## src/rtl/count_sequencer_pkg.sv

```systemverilog
// count_sequencer_pkg: shared widths and FSM state encoding for the
// count_sequencer block and its slot counter.
package count_sequencer_pkg;

  localparam int COUNT_W = 3;
  localparam int REPS_W  = 4;

  typedef enum logic [1:0] {
    IDLE   = 2'd0,
    RUN    = 2'd1,
    HOLD   = 2'd2,
    FINISH = 2'd3
  } state_t;

endpackage

```

## src/rtl/count_sequencer_slot_counter.sv

```systemverilog
// slot_counter: COUNT_W-bit up counter that rolls back to 0 after reaching
// a terminal value.
//   clk    in   rising-edge clock
//   reset  in   synchronous active-high reset
//   clr_i  in   synchronous clear (wins over en_i)
//   en_i   in   advance one slot this cycle
//   term_i in   terminal value; the count after term_i is 0
//   cnt_o  out  current count (registered)
//   tc_o   out  high while cnt_o == term_i
module slot_counter
  import count_sequencer_pkg::*;
(
  input  logic               clk,
  input  logic               reset,
  input  logic               clr_i,
  input  logic               en_i,
  input  logic [COUNT_W-1:0] term_i,
  output logic [COUNT_W-1:0] cnt_o,
  output logic               tc_o
);

  logic [COUNT_W-1:0] cnt_q, cnt_d;

  assign tc_o  = (cnt_q == term_i);
  assign cnt_o = cnt_q;

  always_comb begin
    cnt_d = cnt_q;
    if (clr_i)     cnt_d = '0;
    else if (en_i) cnt_d = tc_o ? '0 : cnt_q + {{(COUNT_W-1){1'b0}}, 1'b1};
  end

  always_ff @(posedge clk) begin
    if (reset) cnt_q <= '0;
    else       cnt_q <= cnt_d;
  end

endmodule

```

## src/rtl/count_sequencer.sv

```systemverilog
// count_sequencer: runs a slot count 0..limit for a number of passes.
// limit/reps are captured on start; reps == 0 runs until aborted.
//   clk    in   rising-edge clock
//   reset  in   synchronous active-high reset
//   start  in   run request, only looked at in IDLE
//   pause  in   level; freezes the count (RUN -> HOLD)
//   abort  in   cancel back to IDLE (no effect in IDLE, also blocks start)
//   limit  in   terminal count, latched at start
//   reps   in   pass count, latched at start (0 = continuous)
//   count  out  current slot count
//   busy   out  RUN or HOLD
//   wrap   out  one-cycle pulse on the cycle count returns to 0 from limit
//   done   out  high in FINISH
//   state  out  FSM state encoding
// Every output is a register or a decode of the registered state.
module count_sequencer
  import count_sequencer_pkg::*;
(
  input  logic               clk,
  input  logic               reset,
  input  logic               start,
  input  logic               pause,
  input  logic               abort,
  input  logic [COUNT_W-1:0] limit,
  input  logic [REPS_W-1:0]  reps,
  output logic [COUNT_W-1:0] count,
  output logic               busy,
  output logic               wrap,
  output logic               done,
  output logic [1:0]         state
);

  state_t              state_q, state_d;
  logic [COUNT_W-1:0]  limit_q, limit_d;
  logic [REPS_W-1:0]   reps_q,  reps_d;
  logic [REPS_W-1:0]   pass_q,  pass_d;
  logic                wrap_q,  wrap_d;
  logic [REPS_W-1:0]   pass_inc;
  logic                cnt_en, cnt_clr, cnt_tc;

  slot_counter u_slot (
    .clk    (clk),
    .reset  (reset),
    .clr_i  (cnt_clr),
    .en_i   (cnt_en),
    .term_i (limit_q),
    .cnt_o  (count),
    .tc_o   (cnt_tc)
  );

  // Saturating so continuous runs never alias back to a small pass count.
  assign pass_inc = (pass_q == '1) ? pass_q : pass_q + {{(REPS_W-1){1'b0}}, 1'b1};

  always_comb begin
    state_d = state_q;
    limit_d = limit_q;
    reps_d  = reps_q;
    pass_d  = pass_q;
    wrap_d  = 1'b0;
    cnt_en  = 1'b0;
    cnt_clr = 1'b0;
    unique case (state_q)
      IDLE: begin
        cnt_clr = 1'b1;
        if (start && !abort) begin
          state_d = RUN;
          limit_d = limit;
          reps_d  = reps;
          pass_d  = '0;
        end
      end
      RUN: begin
        if (abort) begin
          state_d = IDLE;
          cnt_clr = 1'b1;
          pass_d  = '0;
        end else if (pause) begin
          state_d = HOLD;
        end else begin
          cnt_en = 1'b1;
          if (cnt_tc) begin
            wrap_d = 1'b1;
            pass_d = pass_inc;
            if (reps_q != '0 && pass_inc == reps_q) state_d = FINISH;
          end
        end
      end
      HOLD: begin
        if (abort) begin
          state_d = IDLE;
          cnt_clr = 1'b1;
          pass_d  = '0;
        end else if (!pause) begin
          state_d = RUN;
        end
      end
      FINISH: begin
        state_d = IDLE;
        cnt_clr = 1'b1;
        if (abort) pass_d = '0;
      end
      default: state_d = IDLE;
    endcase
  end

  always_ff @(posedge clk) begin
    if (reset) begin
      state_q <= IDLE;
      limit_q <= '0;
      reps_q  <= '0;
      pass_q  <= '0;
      wrap_q  <= 1'b0;
    end else begin
      state_q <= state_d;
      limit_q <= limit_d;
      reps_q  <= reps_d;
      pass_q  <= pass_d;
      wrap_q  <= wrap_d;
    end
  end

  assign state = state_q;
  assign wrap  = wrap_q;
  assign busy  = (state_q == RUN) || (state_q == HOLD);
  assign done  = (state_q == FINISH);

endmodule

```

## config.mk

```make
export PLATFORM = asap7
export DESIGN_NAME = count_sequencer
export DESIGN_NICKNAME = d
export VERILOG_FILES = /design/src/rtl/count_sequencer_pkg.sv /design/src/rtl/count_sequencer_slot_counter.sv /design/src/rtl/count_sequencer.sv
export SDC_FILE = /design/constraint.sdc
export NUM_CORES = 1
export LEC_CHECK = 0
export BUFFER_PORTS_ARGS = -buffer_cell BUFx3_ASAP7_75t_R
export CAP_MARGIN = 20
export CORE_ASPECT_RATIO = 0.8
export CORE_MARGIN = 1.5
export CORE_UTILIZATION = 58
export CORNER = WC
export CTS_BUF_LIST = BUFx8_ASAP7_75t_R
export CTS_CLUSTER_SIZE = 30
export DETAILED_ROUTE_END_ITERATION = 10
export PLACE_DENSITY = 0.83
export SYNTH_ARGS = -nofsm -noshare
export SYNTH_HDL_FRONTEND = slang
export SYNTH_HIERARCHICAL = 1
export SYNTH_MINIMUM_KEEP_SIZE = 0
export SYNTH_SLANG_ARGS = --single-unit
```

## constraint.sdc

```tcl
# times in ps, capacitances in fF
create_clock -name clk -period 600 [get_ports clk]
set_input_delay 90 -clock clk [delete_from_list [all_inputs] [get_ports clk]]
set_output_delay 90 -clock clk [all_outputs]
set_load 10 [all_outputs]
```

# After elaboration in Yosys (flattened, before gate mapping)
# Index checks and enable logic that the tools add are counted.
[classes]
magnitude_cmp = 0
n_div = 0
n_bitwise = 1
n_mux = 22
shift = 0
n_mul = 0
addsub = 2
n_reduce_logical = 14
eq_ne = 13
[ops]
columns = ["op", "n"]
rows = [
  ["$mux 4", 6],
  ["$mux 2", 7],
  ["$pmux 4 s3", 1],
  ["$pmux 2 s4", 1],
  ["$reduce_and 4->1", 2],
  ["$reduce_or 2->1", 4],
  ["$ne 3x3->1 const B", 2],
  ["$mux 1", 5],
  ["$add 4x1->4 const B", 1],
  ["$eq 2x2->1 const B", 2],
  ["$eq 4x4->1", 1],
  ["$eq 4x4->1 const B", 1],
  ["$ne 4x3->1 const B", 1],
  ["$ne 4x4->1 const B", 1],
  ["$reduce_bool 4->1", 1],
  ["$reduce_or 4->1", 1],
  ["$add 3x1->3 const B", 1],
  ["$eq 3x3->1", 1],
  ["$mux 3", 1],
  ["$ne 3x2->1 const B", 1],
  ["$eq 2x1->1 const B", 1],
  ["$logic_and 1x1->1", 2],
  ["$logic_not 2->1", 1],
  ["$ne 2x1->1 const B", 1],
  ["other kinds (6)", 6],
]
[word_totals]
n_memories = 0
regBits = 17
ramBits = 0
rom_bits = 0
out_inout_bits = 8
latch_bits = 0
in_bits = 12

# Logic depth before layout (Yosys ltp)
# Gate-level depths: netlist of run 1.
[logic_depth]
depth_word = 9
ltp_mapped = 10
mapped_depth_nobuf = 10

# Hierarchy
# The synthesis of run 1 kept the hierarchy.
[modules_own_cells]
columns = ["mod", "cells_per_inst", "area_each_um2", "n_inst"]
rows = [
  ["count_sequencer", 105, 12.262, 1],
  ["slot_counter", 27, 3.266, 1],
]

# Least setup slack after synthesis of run 1
# Ideal clock, no wire load.
[synth_path]
kind = "reg-to-reg"
from = "register u_slot.cnt_q[0] (netlist: u_slot/cnt_o[0])"
to = "register pass_q[2]"
n_path_buf = 0
path_slack_ps = 146.9
synth_period_minus_slack_ps = 453.1
path_stages_with_launch = 10
arrival_ps = 425.4
required_ps = 572.3
cell_sequence = "DFFHQNx1 XOR2x1 NAND2x1 OR2x2 INVx1 INVx1 OR3x2 OR3x1 AO221x1 INVx2"
[synth_between]
elab_chain_len = 3
[synth_rtl]
columns = ["item", "line", "rtl"]
rows = [
  ["from (decl)", "count_sequencer_slot_counter.sv:22", "logic [COUNT_W-1:0] cnt_q, cnt_d;"],
  ["from (signal assigned)", "count_sequencer_slot_counter.sv:35", "else cnt_q <= cnt_d;"],
  ["$eq 3x3->1", "count_sequencer_slot_counter.sv:24", "assign tc_o = (cnt_q == term_i);"],
  ["net cnt_tc", "count_sequencer.sv:39", "logic cnt_en, cnt_clr, cnt_tc;"],
  ["$ne 3x2->1 (no line)", "--", ""],
  ["$reduce_and 4->1 (no line)", "--", ""],
  ["to (signal assigned)", "count_sequencer.sv:117", "pass_q <= pass_d;"],
  ["to (decl)", "count_sequencer.sv:36", "logic [REPS_W-1:0] pass_q, pass_d;"],
]
# The timed path passes the listed nets, and every way through them passes these cells.
# A chain may end at the register's enable or synchronous reset.

# Worst setup path in the final report of run 1
# Ends and elaborated chain as after synthesis.

==> results of run 1 <==
## worst max-delay path, stage by stage (launching register included)
cell and delay (ps):
DFFHQNx1 113, XOR2x1 50, NAND2x1 23, OR2x2 38, INVx1 25, INVx1 18
OR3x2 69, OR3x1 48, AO221x1 51, INVx2 12
## state kept, by name, summed over array words and instances (netlist names)
signal	flops
pass_q	4
reps_q	4
limit_q	3
u_slot/cnt_o	3
state	2
wrap	1
## cells by family after synthesis
group / after synthesis
XOR/XNOR: 6
flip-flops: 17
AND/OR/NAND/NOR: 41
AO/OA/AOI/OAI: 34
buffers and inverters: 34
## cell type report
type	count	share of cell area
Clock inverter	1	0.00330
Clock buffer	3	0.0297
Multi-Input combinational cell	81	0.479
Timing Repair Buffer	19	0.0941
Inverter	22	0.0611
Sequential cell	17	0.281
Tap cell	32	0.0528
## cells in the final DEF, fill, tap and decap left out, drive strengths merged, types with 2 or more instances in the layout
| master | instances |
|---|---|
| AND2 | 6 |
| AND3 | 4 |
| AO21 | 8 |
| BUF | 22 |
| DFFHQN | 17 |
| INV | 23 |
| NAND2 | 10 |
| NOR2 | 8 |
| OA21 | 7 |
| OA211 | 10 |
| OAI21 | 3 |
| OAI22 | 2 |
| OR2 | 2 |
| OR3 | 7 |
| OR4 | 3 |
| XOR2 | 5 |
## power by group
group	leakage, nW	internal [mW]	total [mW]	switching, mW
sequential	44.5	0.0286	0.0307	0.00200
combinational	183	0.00849	0.0181	0.00946
clock	10.6	0.0136	0.0222	0.00860
## final timing paths
path | slack [ps] | endpoint | depth (start not counted) | startpoint
max | 135 | pass_q[2]$_SDFFE_PP0P_ | 9 | u_slot/cnt_o[0]$_SDFFE_PP0P_
min | 53 | pass_q[3]$_SDFFE_PP0P_ | 2 | reset
max reg2reg | 135 | pass_q[2]$_SDFFE_PP0P_ | 9 | u_slot/cnt_o[0]$_SDFFE_PP0P_
min reg2reg | 126 | limit_q[2]$_SDFFE_PP0P_ | 2 | limit_q[2]$_SDFFE_PP0P_
## layer usage
layer / routed length (um) / up-vias / share of wire / GRT usage
M2: 105 / 549 / 0.42 / 0.102
M4: 25 / 9 / 0.099 / 0.0298
M3: 110 / 56 / 0.44 / 0.0900
M7: 0 / - / 0 / 0
M6: 0 / 0 / 0 / 0
M5: 10 / 0 / 0.040 / 0.0146
M1: - / 452 / - / -
## stage by stage
step                      cell area (um^2)  setup WS, ps  std cells
after floorplan                       15.5           147        132
after global placement                17.1           139        171
after detailed placement              17.1           133        171
after CTS                             17.7           135        175
after global routing                  17.7           125        175
final                                 17.7           135        175
==> run metrics, run 1 <==
status=complete, no violations; Post-DRT Antenna Nets=0; Core Util, Final=0.715; synth cell count leaders=17 x DFFHQNx1, 17 x INVx1, 10 x NAND2x1, 10 x OA211x2, 9 x BUFx2; xor and xnor area share after synthesis=0.0629; Peak VDD IR=~3.5 mV; final hold violation count=0; Worst EP arrival=around 510 ps; routability cong.=just under 0.5; largest net degree at the start of global routing=15; Post-synth ARST share=0; Max Cap Violations=0; top post-synthesis cells by area=DFFHQNx1 32%, OA211x2 7.5%, NAND2x1 5.6%, INVx1 4.8%, OA21x2 4.6%; Pwr Total=71.0 uW; DR DRC count=0; post-synthesis simple-gate area fraction=0.237; first-pass iteration count of the detailed router=2; crit path kind=flip-flop to flip-flop; largest area contributor in the netlist=DFFHQNx1; synthesis-stage register bit count=17; diode count=0; total core area=roughly 25 um^2; headroom to the max-slew limit=0.438; largest family of logic cells by synthesized area=compound AO/OA/AOI/OAI gates; area delta synth->final=13.8%; initial drt markers=18; register area=between 4 and 5 um^2; post-CTS setup buffers=0; CP max FO=6; WHS=~53 ps; clock skew=about 2.5 ps; post-synthesis compound-gate area fraction=0.245; post-synthesis net count=144; CTS Buf Count=3; Layout Nets=around 160; Clk Latency, worst-skew pair=slightly above 60 ps; Yosys top cell area share=0.319; Multi-input gate area=8.46 um^2; period utilization=0.775; Hold Path Class=primary input to flip-flop; FP Rows=16; CTS Hold Bufs=0; GRT Overall Usage=0.0481; Via Count=1,066; Sum Neg Setup Slack=0 ps; Startpoint Class=flip-flop; CTS root buf=BUFx8; Die Area=67.0 um^2; final WL=approximately 250 um; PD cells=around 4000 nW/um^2; drt via density=around 6; RSZ-0062 raised after global routing=no; vias in the first global route=1,017; Starting Density=0.628; final setup fails=0; hpwl dp=203 um; first-pass GRT wire length=around 420 um; main flop type after synthesis=DFFHQNx1; Mapped Cells=around 130; routed len/inst=about 1.4 um; Slew Viols, Final=0; ratio of cells with drive above 1 in the final layout=0.420; Yosys warning count=33; mapped cell area=15.5 um^2; CTS sink cnt=17; sequential fraction of the synthesis area=0.319; CTS tree=built; Avg Cell Area, Syn=approximately 0.12 um^2; adder-cell area share of the yosys netlist=0; CTS resizes=0; CP Capture Type=flip-flop; die width=8.78 um; GRT overflow=0; CTS Buffer Depth=2; htree depth=1; post-route minimum period=~470 ps; Die Span Y=around 7.6 um; Crit path required time=approximately 650 ps; Worst-path clk slew=approximately 21 ps; fill count=between 100 and 150; I/O Buffers=19; count of cell types in the netlist=28; Max Fclk=~2.1 GHz; Top Ports=20; Worst-Margin Slew=between 150 and 200 ps; LEAKAGE=about 240 nW
Note: power is estimated with default switching activity, not from simulation.
==> run 2: changes to the inputs <==
==> constraint.sdc (replaced) <==
# times in ps, capacitances in fF
create_clock -name clk -period 450 [get_ports clk]
set_input_delay 67.5 -clock clk [delete_from_list [all_inputs] [get_ports clk]]
set_output_delay 67.5 -clock clk [all_outputs]
set_load 10 [all_outputs]
==> run metrics, run 2 (synthesis results as in run 1) <==
post-route minimum period=436 ps (was 465 ps); period utilization=0.969 (was 0.775); vias in the first global route=1,025 (was 1,017); total core area=24.7 um^2 (unchanged); CTS tree=built (unchanged); Worst-path clk slew=20 ps (was 21 ps); Slew Viols, Final=0 (unchanged); final hold violation count=0 (unchanged); Critical Path Most Common Cell=INVx1 (unchanged); Layout Nets=164 (was 156); Clk Latency, worst-skew pair=62 ps (about the same); initial drt markers=35 (was 18); GRT overflow=0 (unchanged); routability cong.=0.515 (was 0.488); Hold Path Class=primary input to flip-flop (unchanged); diode count=0 (unchanged); Max Cap Violations=0 (unchanged); FP Rows=16 (unchanged); CP Capture Type=flip-flop (unchanged); PD cells=5210 nW/um^2 (was 4020 nW/um^2); commonest cells after routing, fill and taps aside=19 x BUFx3, 18 x INVx1, 17 x DFFHQNx1 (was 19 x BUFx3, 17 x INVx1, 17 x DFFHQNx1); Sum Neg Setup Slack=0 ps (unchanged); largest net degree at the start of global routing=15 (unchanged); final WL=264 um (was 252 um); I/O Buffers=19 (unchanged); final setup fails=0 (unchanged); die width=8.78 um (unchanged); CTS Buf Count=3 (unchanged); reg2reg setup slack=14 ps (was 135 ps); ratio of cells with drive above 1 in the final layout=0.444 (was 0.420); status=complete, no violations (unchanged); Via Count=1,118 (was 1,066); Starting Density=0.628 (unchanged); crit path kind=flip-flop to flip-flop (unchanged); CTS root buf=BUFx8 (unchanged); headroom to the max-slew limit=0.447 (was 0.438); Crit path required time=495 ps (was 645 ps); area delta synth->final=17.5% (was 13.8%); Slowest cell on crit path=DFFHQNx1 (unchanged); CTS sink cnt=17 (unchanged); Worst-Margin Slew=177 ps (was 180 ps); htree depth=1 (unchanged); Die Area=67.0 um^2 (unchanged); Top Ports=20 (unchanged); Post-DRT Antenna Nets=0 (unchanged); first-pass GRT wire length=447 um (was 416 um); Worst EP arrival=482 ps (was 511 ps); CP Cell Sequence=INVx1 -> XOR2x1 -> NAND2x1 -> OR2x2 -> INVx1 -> INVx1 -> OR3x2 -> OR3x1 -> AO221x1 -> INVx2 (was XOR2x1 -> NAND2x1 -> OR2x2 -> INVx1 -> INVx1 -> OR3x2 -> OR3x1 -> AO221x1 -> INVx2); Max Fclk=2.29 GHz (was 2.15 GHz); routed len/inst=1.44 um (about the same); commonest non-fill, non-tap cell in the layout=BUFx3 (unchanged); GRT Overall Usage=0.0513 (was 0.0481); drt via density=6.11 (was 6.09); CTS Hold Bufs=0 (unchanged); post-route insts no fill=183 (was 175); CP max FO=4 (was 6); Peak VDD IR=3.96 mV (was 3.51 mV); DR DRC count=0 (unchanged); dpl cells=178 (was 171); LEAKAGE=249 nW (was 238 nW); CTS Buffer Depth=2 (unchanged); Worst path max stage delay=84 ps (was 113 ps); Regs by FF count=pass_q: 4 flops, reps_q: 4 flops (unchanged); WHS=30.0 ps (was 52.6 ps); hpwl dp=208 um (was 203 um); Die Span Y=7.63 um (unchanged); clock skew=1.69 ps (was 2.50 ps); Startpoint Class=flip-flop (unchanged); first-pass iteration count of the detailed router=2 (unchanged)
run 2: critical path: cells and delay by family, from the launching register on:
family	cells	cell delay [ps]
buffers and inverters	4	83
flip-flops	1	84
AO/OA/AOI/OAI	1	51
AND/OR/NAND/NOR	4	165
XOR/XNOR	1	36
run 2: what timing repair did:
| item | in CTS | in global routing |
|---|---|---|
| setup buffers | 0 | 1 |
| gates resized for setup | 0 | 0 |
| setup endpoints to repair | 0 | 1 |
run 2: per-layer routing:
| layer | global-route usage | wire length [um] | up-vias |
|---|---|---|---|
| M7 | 0 | 0 | - |
| M6 | 0 | 0 | 0 |
| M5 | 0.0115 | 9 | 0 |
| M4 | 0.0310 | 32 | 16 |
| M3 | 0.0975 | 122 | 58 |
| M2 | 0.110 | 99 | 574 |
| M1 | - | - | 470 |
run 2: layout make-up:
type / instances / area, um^2
Multi-Input combinational cell: 81 / 8.46
Fill cell: 139 / 6.49
Sequential cell: 17 / 4.96
Timing Repair Buffer: 27 / 2.25
Inverter: 22 / 1.08
Tap cell: 32 / 0.933
Clock buffer: 3 / 0.525
Clock inverter: 1 / 0.0437
run 2: power breakdown:
part	switching, mW	total, mW	internal [mW]
combinational	0.0141	0.0261	0.0118
clock	0.0110	0.0290	0.0180
sequential	0.00175	0.0400	0.0382
total	0.0268	0.0950	0.0680
run 2: stage by stage:
step	setup slack [ps]	instance area, um^2	total power, mW	utilization
detailed placement	6.15	17.6	0.0667	0.712
global route	-1.15	18.2	0.0978	0.738
floorplan	0.00724	15.5	0.0633	-
CTS	9.98	18.2	0.0949	0.735
finish	13.7	18.2	0.0950	0.738
global placement	13.5	17.6	0.0664	0.712
run 2: final timing paths:
path                           startpoint                     end  cells past startpoint
hold / removal                      reset  pass_q[3]$_SDFFE_PP0P_                      2
hold reg to reg    pass_q[2]$_SDFFE_PP0P_  pass_q[2]$_SDFFE_PP0P_                      2
setup / recovery  limit_q[0]$_SDFFE_PP0P_  pass_q[2]$_SDFFE_PP0P_                     10
setup reg to reg  limit_q[0]$_SDFFE_PP0P_  pass_q[2]$_SDFFE_PP0P_                     10
==> run 3: changes to the inputs <==
--- a/config.mk
+++ b/config.mk
@@ -14,6 +14,7 @@
 export CTS_BUF_LIST = BUFx8_ASAP7_75t_R
 export CTS_CLUSTER_SIZE = 30
 export DETAILED_ROUTE_END_ITERATION = 10
+export MAX_ROUTING_LAYER = M5
 export PLACE_DENSITY = 0.83
 export SYNTH_ARGS = -nofsm -noshare
 export SYNTH_HDL_FRONTEND = slang
==> run metrics, run 3 (synthesis results as in run 1) <==
CTS sink cnt=17 (unchanged); largest net degree at the start of global routing=15 (unchanged); final WL=258 um (was 264 um); crit path kind=flip-flop to flip-flop (unchanged); GRT overflow=0 (unchanged); Worst-Margin Slew=172 ps (was 177 ps); Post-DRT Antenna Nets=0 (unchanged); CTS Buffer Depth=2 (unchanged); status=complete, no violations (unchanged); drt via density=6.08 (was 6.11); Crit path required time=495 ps (about the same); Startpoint Class=flip-flop (unchanged); Hold Path Class=primary input to flip-flop (unchanged); CP max FO=4 (unchanged); die width=8.78 um (unchanged); total core area=24.7 um^2 (unchanged); Clk Latency, worst-skew pair=62 ps (about the same); Core Util, Final=0.741 (was 0.738); Worst EP arrival=479 ps (was 482 ps); CTS root buf=BUFx8 (unchanged); worst r2r src=limit_q[1]$_SDFFE_PP0P_ (was limit_q[0]$_SDFFE_PP0P_); first-pass iteration count of the detailed router=4 (was 2); commonest cells after routing, fill and taps aside=19 x BUFx3, 18 x INVx1, 17 x DFFHQNx1 (unchanged); fill count=133 (was 139); Slowest cell on crit path=DFFHQNx1 (unchanged); CTS Hold Bufs=0 (unchanged); PD cells=5180 nW/um^2 (was 5210 nW/um^2); ratio of cells with drive above 1 in the final layout=0.447 (was 0.444); Slew Viols, Final=0 (unchanged); LEAKAGE=251 nW (was 249 nW); Starting Density=0.628 (unchanged); hold path startpoint=reset (unchanged); post-CTS setup buffers=0 (unchanged); Sum Neg Setup Slack=0 ps (unchanged); post-route minimum period=434 ps (was 436 ps); routability cong.=0.545 (was 0.515); Critical Path Start=limit_q[1]$_SDFFE_PP0P_ (was limit_q[0]$_SDFFE_PP0P_); CTS tree=built (unchanged); clock skew=1.95 ps (was 1.69 ps); Max Cap Violations=0 (unchanged); area delta synth->final=17.9% (was 17.5%); vias in the first global route=1,078 (was 1,025); initial drt markers=17 (was 35); Peak VDD IR=3.10 mV (was 3.96 mV); Top Ports=20 (unchanged); CTS Buf Count=3 (unchanged); headroom to the max-slew limit=0.462 (was 0.447); Max Fclk=2.31 GHz (was 2.29 GHz); Critical Path Most Common Cell=INVx1 (unchanged); CP Cell Sequence=INVx1 -> XOR2x2 -> NAND2x1 -> OR2x2 -> INVx1 -> INVx1 -> OR3x2 -> OR3x1 -> AO221x1 -> INVx2 (was INVx1 -> XOR2x1 -> NAND2x1 -> OR2x2 -> INVx1 -> INVx1 -> OR3x2 -> OR3x1 -> AO221x1 -> INVx2); diode count=0 (unchanged); I/O Buffers=19 (unchanged); Die Span Y=7.63 um (unchanged); first-pass GRT wire length=448 um (was 447 um); period utilization=0.963 (was 0.969); Pwr Total=94.9 uW (was 95.0 uW); Worst-path clk slew=20 ps (about the same); DR DRC count=0 (unchanged); Worst path max stage delay=80 ps (was 84 ps); PnR worst setup slack=16.5 ps (was 13.7 ps); routed len/inst=1.40 um (was 1.44 um); post-place setup slack=6.40 ps (was 6.15 ps); CP Capture Type=flip-flop (unchanged); final setup fails=0 (unchanged); GRT Overall Usage=0.0663 (was 0.0513); CTS resizes=0 (unchanged); Regs by FF count=pass_q: 4 flops, reps_q: 4 flops (unchanged); Via Count=1,118 (unchanged); final hold violation count=0 (unchanged); FP Rows=16 (unchanged); Layout Nets=165 (was 164); hpwl dp=207 um (was 208 um); commonest non-fill, non-tap cell in the layout=BUFx3 (unchanged); htree depth=1 (unchanged); Die Area=67.0 um^2 (unchanged); RSZ-0062 raised after global routing=no
==> run 3: cell count changes in the layout (fill, tap and decap cells not counted) <==
cell	previous run	this run
BUFx2	8	9
==> run 3: cell type report <==
cell class,instances,area (um^2),area share
Clock buffer,3,0.525,0.0287
Clock inverter,1,0.0437,0.00239
Inverter,22,1.08,0.0589
Multi-Input combinational cell,81,8.46,0.462
Sequential cell,17,4.96,0.271
Tap cell,32,0.933,0.0510
Timing Repair Buffer,28,2.32,0.127
==> run 3: per-stage QoR <==
step / hold slack, ps / instances / area [um^2]
3_3_place_gp: 97.6 / 178 / 17.6
5_1_grt: 29.6 / 184 / 18.3
2_1_floorplan: 62.4 / 132 / 15.5
4_1_cts: 29.6 / 182 / 18.2
6_report: 29.6 / 184 / 18.3
3_5_place_dp: 97.5 / 178 / 17.6
==> run 3: worst max-delay path, delay by kind of cell (launching register included) <==
family,cells,cell delay [ps]
xor gates and xnor gates,1,51
DFF,1,80
buffers and inverters,4,74
AOI/OAI and AO/OA,1,51
and+or+nand+nor,4,161
==> run 3: path summary, 6_finish.rpt <==
check                            to  slack [ps]  depth (start not counted)
max          pass_q[2]$_SDFFE_PP0P_          16                         10
max reg2reg  pass_q[2]$_SDFFE_PP0P_          16                         10
min          pass_q[3]$_SDFFE_PP0P_          30                          2
min reg2reg  pass_q[2]$_SDFFE_PP0P_         123                          2
==> run 3: power by group <==
group / leakage, nW / internal (mW) / switching, mW
clock network: 10.3 / 0.0180 / 0.0109
registers: 44.5 / 0.0382 / 0.00167
logic: 196 / 0.0119 / 0.0140
total: 251 / 0.0681 / 0.0265
==> run 3: routing by layer <==
metal / GRT usage / routed length (um) / up-vias
M1: - / - / 471
M2: 0.114 / 105 / 568
M3: 0.0961 / 115 / 64
M4: 0.0225 / 26 / 15
M5: 0.0159 / 11 / 0
M6: - / 0 / 0
M7: - / 0 / -
